This design was run with modified .lib files in place of the original ASAP7 PDK's. Gate delays, capacitances and power were changed (see the excerpt below), so these are not the results of the original ASAP7. The PDK's .lef, .gds and wire RC files are unchanged.

==> config.mk <==
export PLATFORM = asap7
export DESIGN_NAME = reg_map_restorer
export DESIGN_NICKNAME = d
export VERILOG_FILES = /design/src/rtl/reg_map_restorer.sv
export SDC_FILE = /design/constraint.sdc
export NUM_CORES = 1
export LEC_CHECK = 0
export BUFFER_PORTS_ARGS = -buffer_cell BUFx2_ASAP7_75t_R
export CAP_MARGIN = 15
export CORE_MARGIN = 1.2
export CORE_UTILIZATION = 61
export CORNER = WC
export DETAILED_ROUTE_END_ITERATION = 12
export PLACE_DENSITY = 0.83
export SLEW_MARGIN = 20
export SYNTH_ARGS = -nofsm -noshare
export SYNTH_HDL_FRONTEND = slang
export SYNTH_SLANG_ARGS = --single-unit
export WC_NLDM_LIB_FILES = /design/modified/asap7sc7p5t_AO_RVT_SS_nldm_211120.lib /design/modified/asap7sc7p5t_INVBUF_RVT_SS_nldm_220122.lib /design/modified/asap7sc7p5t_OA_RVT_SS_nldm_211120.lib /design/modified/asap7sc7p5t_SIMPLE_RVT_SS_nldm_211120.lib /design/modified/asap7sc7p5t_SEQ_RVT_SS_nldm_220123.lib
==> constraint.sdc <==
# times in ps, capacitances in fF
create_clock -name clk -period 370 [get_ports clk]
set_input_delay 74 -clock clk [delete_from_list [all_inputs] [get_ports clk]]
set_output_delay 74 -clock clk [all_outputs]
set_load 5 [all_outputs]
==> src/rtl/reg_map_restorer.sv <==
// rtl/reg_map_restorer.sv - logical/physical register map with identity-restore sequencer
// Optional sticky drop flag port swap_dropped_err is enabled by REG_MAP_RESTORE_ERR_EN.
module reg_map_restorer (
  input  logic       clk,
  input  logic       reset,
  input  logic       swap_valid,
  input  logic [1:0] swap_a,
  input  logic [1:0] swap_b,
  input  logic [1:0] log_q,
  output logic [1:0] log_q_phys,
  input  logic [1:0] phys_q,
  output logic [1:0] phys_q_log,
  input  logic       restore_start,
  output logic       restore_busy,
  output logic       restore_done,
  output logic       rf_swap_valid,
  output logic [1:0] rf_swap_p0,
  output logic [1:0] rf_swap_p1,
  input  logic       rf_swap_ready
`ifdef REG_MAP_RESTORE_ERR_EN
  ,
  output logic       swap_dropped_err
`endif
);

  typedef enum logic [1:0] {IDLE, SCAN, ISSUE, DONE} state_t;

  state_t     state, state_next;
  logic [1:0] idx, idx_next;
  logic [1:0] map_t [4];
  logic [1:0] inv_t [4];
  logic       do_swap, do_fix, load_req;

  always_comb begin
    state_next = state;
    idx_next   = idx;
    do_swap    = 1'b0;
    do_fix     = 1'b0;
    load_req   = 1'b0;
    case (state)
      IDLE: begin
        do_swap = swap_valid && (swap_a != swap_b);
        if (restore_start) begin
          state_next = SCAN;
          idx_next   = 2'd0;
        end
      end
      SCAN: begin
        if (map_t[idx] == idx) begin
          if (idx == 2'd2) state_next = DONE;
          else             idx_next   = idx + 2'd1;
        end else begin
          state_next = ISSUE;
          load_req   = 1'b1;
        end
      end
      ISSUE: begin
        if (rf_swap_ready) begin
          do_fix = 1'b1;
          if (idx == 2'd2) begin
            state_next = DONE;
          end else begin
            state_next = SCAN;
            idx_next   = idx + 2'd1;
          end
        end
      end
      DONE:    state_next = IDLE;
      default: state_next = IDLE;
    endcase
  end

  always_ff @(posedge clk) begin
    if (!reset) begin
      state      <= IDLE;
      idx        <= 2'd0;
      rf_swap_p0 <= 2'd0;
      rf_swap_p1 <= 2'd0;
      for (int k = 0; k < 4; k++) begin
        map_t[k] <= 2'(k);
        inv_t[k] <= 2'(k);
      end
    end else begin
      state <= state_next;
      idx   <= idx_next;
      if (load_req) begin
        rf_swap_p0 <= idx;
        rf_swap_p1 <= map_t[idx];
      end
      if (do_swap) begin
        map_t[swap_a]        <= map_t[swap_b];
        map_t[swap_b]        <= map_t[swap_a];
        inv_t[map_t[swap_a]] <= swap_b;
        inv_t[map_t[swap_b]] <= swap_a;
      end
      // Exchange map entries i and inv[i]; i lands home, its old occupant moves over.
      if (do_fix) begin
        map_t[inv_t[idx]] <= map_t[idx];
        map_t[idx]        <= idx;
        inv_t[map_t[idx]] <= inv_t[idx];
        inv_t[idx]        <= idx;
      end
    end
  end

`ifdef REG_MAP_RESTORE_ERR_EN
  always_ff @(posedge clk) begin
    if (!reset)                            swap_dropped_err <= 1'b0;
    else if (swap_valid && state != IDLE)  swap_dropped_err <= 1'b1;
  end
`endif

  // Status outputs are masked while reset is held so they read 0 during reset too.
  assign restore_busy  = reset && (state != IDLE);
  assign restore_done  = reset && (state == DONE);
  assign rf_swap_valid = reset && (state == ISSUE);
  assign log_q_phys    = map_t[log_q];
  assign phys_q_log    = inv_t[phys_q];

endmodule
==> asap7_excerpts/config.mk <==
# Some lines of asap7/config.mk
# A value set with ?= is a default, which the design's own settings replace.
export DONT_USE_CELLS          = *x1p*_ASAP7* *xp*_ASAP7*
export DONT_USE_CELLS          += SDF* ICG*
export IO_PLACER_H             ?= M4
export IO_PLACER_V             ?= M5
export MIN_ROUTING_LAYER       ?= M2
export MIN_CLK_ROUTING_LAYER   ?= M4
export MAX_ROUTING_LAYER       ?= M7
==> asap7_excerpts/tech.lef <==
# Some lines of asap7/lef/asap7_tech_1x_201209.lef
LAYER M2
  TYPE ROUTING ;
  DIRECTION HORIZONTAL ;
  WIDTH 0.018 ;
  PITCH 0.045 0.036 ;
END M2
LAYER M3
  TYPE ROUTING ;
  DIRECTION VERTICAL ;
  PITCH 0.036 ;
  WIDTH 0.018 ;
END M3
LAYER M4
  TYPE ROUTING ;
  DIRECTION HORIZONTAL ;
  PITCH 0.048 ;
  WIDTH 0.024 ;
END M4
LAYER M5
  TYPE ROUTING ;
  DIRECTION VERTICAL ;
  PITCH 0.048 ;
  WIDTH 0.024 ;
END M5
LAYER M6
  TYPE ROUTING ;
  DIRECTION HORIZONTAL ;
  PITCH 0.064 ;
  WIDTH 0.032 ;
END M6
LAYER M7
  TYPE ROUTING ;
  DIRECTION VERTICAL ;
  PITCH 0.064 ;
  WIDTH 0.032 ;
  TYPE ROUTING ;
  DIRECTION VERTICAL ;
END M7
# Some lines of asap7/lef/asap7sc7p5t_28_R_1x_220121a.lef
SITE asap7sc7p5t
  CLASS CORE ;
  SIZE 0.054 BY 0.270 ;
END asap7sc7p5t
==> asap7_excerpts/setRC.tcl <==
# Some lines of asap7/setRC.tcl
# kohm/um and fF/um, for estimates until the routed wires are extracted.
set_layer_rc -layer M2 -resistance 4.62311E-02 -capacitance 1.84542E-01
set_layer_rc -layer M3 -resistance 3.63251E-02 -capacitance 1.53955E-01
set_layer_rc -layer M4 -resistance 2.03083E-02 -capacitance 1.89434E-01
set_layer_rc -layer M5 -resistance 1.93005E-02 -capacitance 1.71593E-01
set_layer_rc -layer M6 -resistance 1.18619E-02 -capacitance 1.76146E-01
set_layer_rc -layer M7 -resistance 1.25311E-02 -capacitance 1.47030E-01
set_wire_rc -signal -resistance 3.23151E-02 -capacitance 1.73323E-01
set_wire_rc -clock -resistance 5.13971E-02 -capacitance 1.44549E-01
==> asap7_excerpts/modified/cells.lib <==
/* modified .lib: these are not the original PDK's values */
/* An excerpt, not the whole library; the values are the modified ones that the flow read. It holds,
   for a selection of cell families, the type with the most instances after synthesis. It also
   covers part of the worst setup path after synthesis. Some of that path's arcs have their delay
   table, with only the index points near the path's slews and loads. Of an arc's conditions, only
   those that set its delay on the path are kept. Further tables are examples, with their first few
   index points only. Units and nominal conditions, the same in each file, are given once.
   Everything else is left out. */
/* /design/modified/asap7sc7p5t_AO_RVT_SS_nldm_211120.lib (modified) */
library (asap7sc7p5t_AO_RVT_SS_nldm_211120) {
  delay_model : table_lookup;
  capacitive_load_unit (1,ff);
  leakage_power_unit : "1pW";
  time_unit : "1ps";
  voltage_unit : "1V";
  nom_voltage : 0.63;
  lu_table_template (delay_template_7x7_x1) {
    variable_1 : input_net_transition;
    variable_2 : total_output_net_capacitance;
  }
  cell (AO21x1_ASAP7_75t_R) {
    area : 0.08748;
    leakage_power () {
      value : 2552.91;
    }
    pin (Y) {
      direction : output;
      function : "(A1 * A2) + (B)";
    }
    pin (A1) {
      direction : input;
      capacitance : 0.43733;
    }
    pin (A2) {
      direction : input;
      capacitance : 0.449014;
    }
    pin (B) {
      direction : input;
      capacitance : 0.44977;
    }
  }
  cell (AO32x1_ASAP7_75t_R) {
    area : 0.11664;
    pin (Y) {
      direction : output;
      function : "(A1 * A2 * A3) + (B1 * B2)";
      timing () {
        related_pin : "B1";
        timing_sense : positive_unate;
        timing_type : combinational;
        when : "(A1 * A2 * !A3 * B2)";
        cell_fall (delay_template_7x7_x1) {
          index_1 ("5, 10, 20");
          index_2 ("0.72, 1.44, 2.88");
          values ( \
            "21.6279, 24.3031, 28.7407", \
            "22.2329, 24.9182, 29.3487", \
            "23.5964, 26.2875, 30.7251" \
          );
        }
      }
    }
    pin (A1) {
      direction : input;
      capacitance : 0.396931;
    }
    pin (A2) {
      direction : input;
      capacitance : 0.325426;
    }
    pin (A3) {
      direction : input;
      capacitance : 0.366481;
    }
    pin (B1) {
      direction : input;
      capacitance : 0.353083;
    }
    pin (B2) {
      direction : input;
      capacitance : 0.31713;
    }
  }
}
/* /design/modified/asap7sc7p5t_INVBUF_RVT_SS_nldm_220122.lib (modified) */
library (asap7sc7p5t_INVBUF_RVT_SS_nldm_211120) {
  lu_table_template (delay_template_7x7_x1) {
    variable_1 : input_net_transition;
    variable_2 : total_output_net_capacitance;
  }
  cell (BUFx2_ASAP7_75t_R) {
    area : 0.0729;
    leakage_power () {
      value : 2960.86;
    }
    pin (Y) {
      direction : output;
      function : "A";
    }
    pin (A) {
      direction : input;
      capacitance : 0.39507;
    }
  }
  cell (BUFx6f_ASAP7_75t_R) {
    area : 0.1458;
    pin (Y) {
      direction : output;
      function : "A";
      timing () {
        related_pin : "A";
        timing_sense : positive_unate;
        timing_type : combinational;
        cell_fall (delay_template_7x7_x1) {
          index_1 ("5, 10, 20");
          index_2 ("2.88, 5.76, 11.52");
          values ( \
            "16.873, 19.308, 23.3636", \
            "18.2341, 20.623, 24.6433", \
            "20.7419, 23.1786, 27.2434" \
          );
        }
      }
    }
    pin (A) {
      direction : input;
      capacitance : 0.873007;
    }
  }
  cell (INVx1_ASAP7_75t_R) {
    area : 0.04374;
    leakage_power () {
      value : 1520.39;
    }
    pin (Y) {
      direction : output;
      function : "!A";
      timing () {
        related_pin : "A";
        timing_sense : negative_unate;
        timing_type : combinational;
        cell_rise (delay_template_7x7_x1) {
          index_1 ("5, 10, 20");
          index_2 ("0.72, 1.44");
          values ( \
            "8.14754, 11.9911", \
            "9.59851, 13.4686", \
            "12.4722, 16.4236" \
          );
        }
      }
    }
    pin (A) {
      direction : input;
      capacitance : 0.439862;
    }
  }
}
/* /design/modified/asap7sc7p5t_OA_RVT_SS_nldm_211120.lib (modified) */
library (asap7sc7p5t_OA_RVT_SS_nldm_211120) {
  lu_table_template (delay_template_7x7_x1) {
    variable_1 : input_net_transition;
    variable_2 : total_output_net_capacitance;
  }
  power_lut_template (power_template_7x7_x1) {
    variable_1 : input_transition_time;
    variable_2 : total_output_net_capacitance;
  }
  cell (OA211x2_ASAP7_75t_R) {
    area : 0.11664;
    leakage_power () {
      value : 3569.1;
    }
    pin (Y) {
      direction : output;
      function : "(A1 * B * C) + (A2 * B * C)";
      timing () {
        related_pin : "C";
        timing_sense : positive_unate;
        timing_type : combinational;
        when : "(A1 * A2 * B)";
        cell_fall (delay_template_7x7_x1) {
          index_1 ("5, 10, 20");
          index_2 ("1.44, 2.88");
          values ( \
            "38.7153, 43.1354", \
            "39.8224, 44.2196", \
            "42.1791, 46.5835" \
          );
        }
      }
      internal_power () {
        related_pin : "C";
        when : "(!A1 * A2 * B)";
        rise_power (power_template_7x7_x1) {
          index_1 ("5, 10, 20");
          index_2 ("1.44, 2.88, 5.76");
          values ( \
            "0.173045, 0.17758, 0.184027", \
            "0.172231, 0.176779, 0.183287", \
            "0.170798, 0.175708, 0.182124" \
          );
        }
      }
    }
    pin (A1) {
      direction : input;
      capacitance : 0.294137;
    }
    pin (A2) {
      direction : input;
      capacitance : 0.312912;
    }
    pin (B) {
      direction : input;
      capacitance : 0.237212;
    }
    pin (C) {
      direction : input;
      capacitance : 0.243851;
    }
  }
  cell (OA21x2_ASAP7_75t_R) {
    area : 0.10206;
    pin (Y) {
      direction : output;
      function : "(A1 * B) + (A2 * B)";
      timing () {
        related_pin : "A1";
        timing_sense : positive_unate;
        timing_type : combinational;
        cell_fall (delay_template_7x7_x1) {
          index_1 ("5, 10");
          index_2 ("1.44, 2.88");
          values ( \
            "25.4447, 29.1511", \
            "26.3149, 30.019" \
          );
        }
      }
    }
    pin (A1) {
      direction : input;
      capacitance : 0.333453;
    }
    pin (A2) {
      direction : input;
      capacitance : 0.352901;
    }
    pin (B) {
      direction : input;
      capacitance : 0.345545;
    }
  }
}
/* /design/modified/asap7sc7p5t_SIMPLE_RVT_SS_nldm_211120.lib (modified) */
library (asap7sc7p5t_SIMPLE_RVT_SS_nldm_211120) {
  lu_table_template (delay_template_7x7_x1) {
    variable_1 : input_net_transition;
    variable_2 : total_output_net_capacitance;
  }
  power_lut_template (power_template_7x7_x1) {
    variable_1 : input_transition_time;
    variable_2 : total_output_net_capacitance;
  }
  cell (AND2x2_ASAP7_75t_R) {
    area : 0.08748;
    leakage_power () {
      value : 2574.64;
    }
    pin (Y) {
      direction : output;
      function : "(A * B)";
      timing () {
        related_pin : "A";
        timing_sense : positive_unate;
        timing_type : combinational;
        cell_rise (delay_template_7x7_x1) {
          index_1 ("5, 10");
          index_2 ("1.44, 2.88");
          values ( \
            "15.2991, 18.3667", \
            "16.07, 19.1361" \
          );
        }
      }
    }
    pin (A) {
      direction : input;
      capacitance : 0.407221;
    }
    pin (B) {
      direction : input;
      capacitance : 0.446253;
    }
  }
  cell (NAND2x1_ASAP7_75t_R) {
    area : 0.08748;
    leakage_power () {
      value : 1040.3;
    }
    pin (Y) {
      direction : output;
      function : "(!A) + (!B)";
      timing () {
        related_pin : "A";
        timing_sense : negative_unate;
        timing_type : combinational;
        cell_rise (delay_template_7x7_x1) {
          index_1 ("5, 10");
          index_2 ("0.72, 1.44");
          values ( \
            "9.81253, 12.9239", \
            "10.8904, 14.0285" \
          );
        }
      }
      internal_power () {
        related_pin : "B";
        rise_power (power_template_7x7_x1) {
          index_1 ("5, 10");
          index_2 ("0.72, 1.44, 2.88");
          values ( \
            "0.207478, 0.213967, 0.218688", \
            "0.198957, 0.207082, 0.21271" \
          );
        }
      }
    }
    pin (A) {
      direction : input;
      capacitance : 0.63818;
    }
    pin (B) {
      direction : input;
      capacitance : 0.637866;
    }
  }
  cell (NOR2x1_ASAP7_75t_R) {
    area : 0.08748;
    leakage_power () {
      value : 2975.57;
    }
    pin (Y) {
      direction : output;
      function : "(!A * !B)";
      timing () {
        related_pin : "A";
        timing_sense : negative_unate;
        timing_type : combinational;
        cell_rise (delay_template_7x7_x1) {
          index_1 ("5, 10");
          index_2 ("0.72, 1.44");
          values ( \
            "10.598, 14.132", \
            "11.8384, 15.3987" \
          );
        }
      }
    }
    pin (A) {
      direction : input;
      capacitance : 0.714556;
    }
    pin (B) {
      direction : input;
      capacitance : 0.726297;
    }
  }
  cell (OR3x1_ASAP7_75t_R) {
    area : 0.08748;
    leakage_power () {
      value : 2667.86;
    }
    pin (Y) {
      direction : output;
      function : "(A) + (B) + (C)";
      timing () {
        related_pin : "B";
        timing_sense : positive_unate;
        timing_type : combinational;
        cell_fall (delay_template_7x7_x1) {
          index_1 ("10, 20");
          index_2 ("0.72, 1.44, 2.88, 5.76");
          values ( \
            "22.194, 25.0063, 29.6083, 37.5151", \
            "23.2659, 26.0811, 30.6856, 38.5948" \
          );
        }
      }
      timing () {
        related_pin : "C";
        timing_sense : positive_unate;
        timing_type : combinational;
        cell_fall (delay_template_7x7_x1) {
          index_1 ("10, 20, 40");
          index_2 ("0.72, 1.44, 2.88");
          values ( \
            "22.5844, 25.4045, 30.0192", \
            "23.6078, 26.4235, 31.028", \
            "25.4804, 28.2927, 32.8815" \
          );
        }
      }
    }
    pin (A) {
      direction : input;
      capacitance : 0.52172;
    }
    pin (B) {
      direction : input;
      capacitance : 0.485358;
    }
    pin (C) {
      direction : input;
      capacitance : 0.485853;
    }
  }
  cell (XOR2x1_ASAP7_75t_R) {
    area : 0.17496;
    pin (Y) {
      direction : output;
      function : "(A * !B) + (!A * B)";
      timing () {
        related_pin : "A";
        timing_sense : positive_unate;
        timing_type : combinational;
        when : "!B";
        cell_fall (delay_template_7x7_x1) {
          index_1 ("10, 20, 40");
          index_2 ("0.72, 1.44");
          values ( \
            "19.4503, 21.1219", \
            "20.7571, 22.4277", \
            "23.3733, 25.0284" \
          );
        }
      }
    }
    pin (A) {
      direction : input;
      capacitance : 1.25275;
    }
    pin (B) {
      direction : input;
      capacitance : 1.25959;
    }
  }
  cell (XOR2x2_ASAP7_75t_R) {
    area : 0.16038;
    leakage_power () {
      value : 4706.89;
    }
    pin (Y) {
      direction : output;
      function : "(A * !B) + (!A * B)";
    }
    pin (A) {
      direction : input;
      capacitance : 0.754057;
    }
    pin (B) {
      direction : input;
      capacitance : 0.802029;
    }
  }
}
/* /design/modified/asap7sc7p5t_SEQ_RVT_SS_nldm_220123.lib (modified) */
library (asap7sc7p5t_SEQ_RVT_SS_nldm_220123) {
  lu_table_template (delay_template_7x7) {
    variable_1 : input_net_transition;
    variable_2 : total_output_net_capacitance;
  }
  power_lut_template (passive_power_template_7x1) {
    variable_1 : input_transition_time;
  }
  cell (DFFHQNx1_ASAP7_75t_R) {
    area : 0.2916;
    leakage_power () {
      value : 3368.62;
    }
    pin (QN) {
      direction : output;
      function : "IQN";
      timing () {
        related_pin : "CLK";
        timing_sense : non_unate;
        timing_type : rising_edge;
        cell_rise (delay_template_7x7) {
          index_1 ("5, 10, 20");
          index_2 ("0.72, 1.44, 2.88");
          values ( \
            "66.1378, 73.4733, 85.4849", \
            "67.8725, 75.203, 87.2203", \
            "71.4055, 78.7313, 90.7441" \
          );
        }
      }
    }
    pin (CLK) {
      direction : input;
      capacitance : 0.299247;
      internal_power () {
        when : "(!D * !QN)";
        fall_power (passive_power_template_7x1) {
          index_1 ("5, 10, 20");
          values ( \
            "0.460328, 0.458183, 0.454004" \
          );
        }
      }
    }
    pin (D) {
      direction : input;
      capacitance : 0.351566;
    }
    ff (IQN,IQNN) {
      clocked_on : "CLK";
      next_state : "!D";
    }
  }
}
(results with the modified .lib)
# Yosys cells after proc, flatten, opt, wreduce, memory -nomap -nowiden
# Memories as Yosys holds them, arrays and structs flattened. A register that Yosys moved wholly into a read port is not among the register bits.
# Index checks and enable logic that the tools add are counted.
[op_classes]
n_addsub = 1
eq_ne = 10
muxes = 51
n_reduce_logical = 17
[op_table]
columns = ["cell", "count"]
rows = [
  ["2-bit two-way mux", 29],
  ["1-bit two-way mux", 20],
  ["2-bit OR reduction", 8],
  ["2-bit one-hot mux with 4 select lines", 1],
  ["2-bit equality test, second input constant", 3],
  ["2-bit != test, second input constant", 3],
  ["2-bit one-hot mux with 3 select lines", 1],
  ["1-bit logical AND", 4],
  ["4-bit AND reduction", 1],
  ["3-bit != test, second input constant", 1],
  ["3-bit AND reduction", 1],
  ["3-bit nonzero test", 1],
  ["2-bit by 1-bit adder with 2-bit output, second input constant", 1],
  ["2-bit by 1-bit equality test with 1-bit output, second input constant", 1],
  ["2-bit equality test", 1],
  ["2-bit logical NOT", 1],
  ["2-bit != test", 1],
  ["2-bit nonzero test", 1],
]
[totals]
ff_bits = 8
ram_bits = 16
in_bits = 13
wordCells = 85
memories = 2
[memory_table]
columns = ["memory", "depth", "word_bits", "rd", "rd_ports_with_merged_regs", "wr", "line_no", "rtl"]
rows = [
  ["inv_t", 4, 2, 2, 1, 4, "31", "logic [1:0] inv_t [4];"],
  ["map_t", 4, 2, 4, 1, 4, "30", "logic [1:0] map_t [4];"],
]

# Logic depth before layout (Yosys ltp)
[logic_depth]
word_depth = 9
mapped_depth = 10
mapped_depth_nobuf = 6

# Least setup slack after synthesis
# Ideal clock, no wire load.
[synth_path]
path_kind = "input-to-reg"
startpoint = "input swap_b[0]"
endpoint = "memory map_t[3][0]"
setup_ps = 6.9
arrival_ps = 302.4
required_time_ps = 363.1
path_slack_ps = 60.7
path_stages = 10
cell_sequence = "BUFx6f -> XOR2x1 -> OA21x2 -> BUFx6f -> AO32x1 -> BUFx6f -> OR3x1 -> OR3x1 -> OA211x2 -> BUFx6f"
[synth_lines]
columns = ["item", "line_no", "rtl"]
rows = [
  ["start: declaration", "8", "input logic [1:0] swap_b,"],
  ["end: declaration", "30", ""],
]

# Cells and area after synthesis, for the excerpt's cell types
[synth_cell_usage]
columns = ["cell_type", "count", "total_area_um2"]
rows = [
  ["INVx1", 36, 1.575],
  ["NAND2x1", 27, 2.362],
  ["DFFHQNx1", 26, 7.582],
  ["AO21x1", 24, 2.100],
  ["OA211x2", 23, 2.683],
  ["AND2x2", 23, 2.012],
  ["OR3x1", 21, 1.837],
  ["BUFx2", 20, 1.458],
  ["NOR2x1", 12, 1.050],
  ["OA21x2", 8, 0.816],
  ["AO32x1", 7, 0.816],
  ["BUFx6f", 5, 0.729],
  ["XOR2x2", 2, 0.321],
  ["XOR2x1", 1, 0.175],
  ["types not in the excerpt (18)", 75, 10.848],
  ["total", 310, 36.363],
]

# Slew, load and delay along the worst setup path after synthesis
# Ideal clock, no wire load.
[synth_launch]
path_kind = "input-to-reg"
input_arrival_ps = 74.0
[synth_arcs]
columns = ["cell_type", "arc", "edge_in_out", "input_slew_ps", "fanout", "output_load_fF", "cell_delay_ps"]
rows = [
  ["BUFx6f", "A->Y", "fall->fall", 0.0, 8, 4.40, 16.8],
  ["XOR2x1", "A->Y", "fall->fall", 10.6, 2, 1.00, 20.2],
  ["OA21x2", "A1->Y", "fall->fall", 9.6, 1, 0.87, 24.8],
  ["BUFx6f", "A->Y", "fall->fall", 10.5, 8, 3.53, 18.9],
  ["AO32x1", "B1->Y", "fall->fall", 9.6, 1, 0.87, 22.7],
  ["BUFx6f", "A->Y", "fall->fall", 10.3, 9, 5.13, 20.2],
  ["OR3x1", "B->Y", "fall->fall", 11.5, 4, 2.44, 28.4],
  ["OR3x1", "C->Y", "fall->fall", 18.2, 1, 0.24, 21.5],
  ["OA211x2", "C->Y", "fall->fall", 7.2, 1, 0.87, 37.5],
  ["BUFx6f", "A->Y", "fall->fall", 15.1, 1, 0.35, 17.4],
]
[synth_capture]
arrival_ps = 302.4
required_time_ps = 363.1
path_slack_ps = 60.7

(results with the modified .lib)
==> flow_summary.ini <==
[floorplan]
pin_count = 24
fp.dieArea_um2 = 102
die_x_um = 10.1
initial_core_util_pct = 62.7
die_h_um = 10.1
core_um2 = 58.0
rows = 28

[sta]
tightest_slew_ps = 125
period_needed_ps = 334
finalSetupViolations = 0
whs_ps = 54.0
hold_viol_final = 0
tns_ps = 0
finalWorstSetupSlack_ps = 36.0
relSlewSlack_pct = 60.9
finalCritPeriodShare_pct = 90.3
drv_slew = 0
clock.fmax_ghz = 2.99
rsz0062_at_grt = no
finClkSkew_ps = 4.50

[synthesis]
ys_warn_count = 1
syn_area_um2 = 36.4
synth_seq_area_share_pct = 20.9
syn_nets = 323
synth_top_area_share_pct = 20.9
synth_compound_area_share_pct = 37.2
synth_cell_type_count = 32
syn_area_per_cell_um2 = 0.117
synth_top_cell_by_area = DFFHQNx1
synthSimpleGateAreaFrac_pct = 29.0
synthTopCellsByArea = DFFHQNx1 21%, OA211x2 7.4%, NAND2x1 6.5%, AO21x1 5.8%, AND2x2 5.5%
synthAdderAreaFrac_pct = 0
ys_seq_elements = 26
synthCells = 310
synth_comb_area_leader = compound AO/OA/AOI/OAI gates
synth_xor_area_share_pct = 1.36

[clock_tree]
cts_setup_buffers = 0
path_clk_slew_ps = 42
cts_buffers = 3
cts-resized-gates = 0
cts_buffer_depth = 2
htreeDepth = 1
clk_latency_ps = 50
clock-sinks = 26
clockRootBuffer = BUFx2
tritoncts = built
postCtsHoldBufs = 0

[pwr]
power.leakage_nw = 682
p_total_mw = 0.259
powerDensity_nw_per_um2 = 6880
peakVddDrop_uv = 1900

[route]
antenna_left = 0
wire_per_inst_um = 2.00
drt_iter0_markers = 90
drt_pass1_iterations = 4
route.detailed.drc = 0
viasPerCell = 7.68
num_vias = 2819
routed_wl_um = 734

[global_route]
grt_pass1_vias = 2501
overflow = 0
grt_util_m4_pct = 2.02
grt_max_degree = 23
grtUsagem2_pct = 21.3
grt_pass1_wl_um = 1180
grtUsageTotal_pct = 8.93
grt-busiest-layer = M2
grt_util_m3_pct = 17.7

[placement]
dp_hpwl_um = 582
dp_cells = 363
io_buffers = 23
pre_cts_ws_ps = 48.6
dpl_cell_area_um2 = 37.4
place_congestion = 0.567

[critical_path]
cp_num_buf_inv = 2
rrSetupSlack_ps = 42
critPathTopFamily = flip-flops
cp.required_ps = 296
cp.arrival_ps = 260
cpPeakStageDelay_ps = 109
crit_fanout = 5
cp_cell_sequence = INVx1, OA211x2, AO21x1, BUFx2
slowest_stage = DFFHQNx1
crit_type = register to output port
start_kind = register
endpoint_kind = output port

[worst_hold_path]
hold_path_class = primary input to register

[final_layout]
final_cells = 367
n_antenna_cell = 0
layout-drive-gt1-share_pct = 35.4
fin_area_um2 = 37.7
syn_to_final_growth_pct = 3.65
fin_util_pct = 65.0
nFillCells = 322
multi_input_area_um2 = 24.6
fin_nets = 325
seqCellArea_um2 = 7.58

[run]
cap_violations = 0

[run_status]
outcome = finished clean
## cells in the final DEF, fill, tap and decap left out
cell      Yosys  layout
AO211x2       6       6
BUFx2        20      26
OR3x1        21      21
OR2x2         2       2
AND3x1       11      11
NAND3x1       5       5
OA33x2        3       3
AO32x1        7       7
XOR2x1        1       1
OA31x2        5       5
DFFHQNx1     26      26
AO22x1        1       1
AO31x2        7       7
INVx1        36      36
AO21x1       24      24
OA211x2      23      23
OAI21x1       4       4
AO221x1       1       1
AOI21x1       5       5
AND2x2       23      23
AND5x1        2       2
OR4x1         4       4
NAND2x1      27      27
INVx3         0       1
AOI221x1      1       1
AOI211x1      5       5
BUFx3         5       4
NOR2x1       12      12
AND4x1        7       7
OA21x2        8       8
XOR2x2        2       2
OAI22x1       1       1
## cells by family after synthesis
| family | Yosys count |
|---|---|
| and+or+nand+nor | 114 |
| buffers and inverters | 66 |
| DFF | 26 |
| xor gates and xnor gates | 3 |
| AOI/OAI and AO/OA | 101 |
## worst paths after layout
check,to,depth (start not counted),startpoint
hold reg to reg,rf_swap_p0[0],2,rf_swap_p0[0]
setup reg to reg,inv_t[1][1],6,register
setup / recovery,log_q_phys[1],4,map_t[0][1]
hold / removal,inv_t[3][1],4,swap_a[1]
## tightest hold or removal path, delay by kind of cell
kind,cells,cell delay [ps]
buffers and inverters,1,24
AOI/OAI and AO/OA,2,23
and+or+nand+nor,1,9
## where the power goes
part / internal (mW) / switching, mW
sequential: 0.0882 / 0.0115
clock: 0.0103 / 0.0165
combinational: 0.0757 / 0.0562
total: 0.174 / 0.0842
## layout make-up
| class | instances | share of cell area, % |
|---|---|---|
| tap | 56 | 4.33 |
| multi-input combinational | 218 | 65.2 |
| clock inverter | 1 | 0.193 |
| sequential | 26 | 20.1 |
| timing repair buffer | 27 | 5.38 |
| clock buffer | 3 | 0.580 |
| inverter | 36 | 4.18 |
## flip-flops by register name, summed over array words and instances, names as in the netlist, named ones only
signal and cells:
rf_swap_p0 2, idx 2, inv_t 8, state 2
rf_swap_p1 2, map_t 8
## synthesized netlist by cell type (all sizes together)
library cell / count
AND2: 23
OAI22: 1
OR2: 2
NAND3: 5
AND5: 2
BUF: 30
AOI211: 5
AO211: 6
NOR2: 12
DFFHQN: 26
AND3: 11
AO221: 1
NAND2: 27
AO32: 7
OA33: 3
AOI21: 5
OA211: 23
INV: 36
AO31: 7
OR3: 21
AOI221: 1
AO21: 24
XOR2: 3
OA21: 8
AND4: 7
OAI21: 4
OR4: 4
OA31: 5
AO22: 1
## metal layers
layer,vias to the layer above,part of all wire [%],routed length (um)
M1,1104,-,-
M2,1474,37,268
M3,218,48,352
M4,19,13,93
M5,4,2.5,18
M6,0,0.14,1
M7,-,0,0
Power figures use the tool's default switching activity.
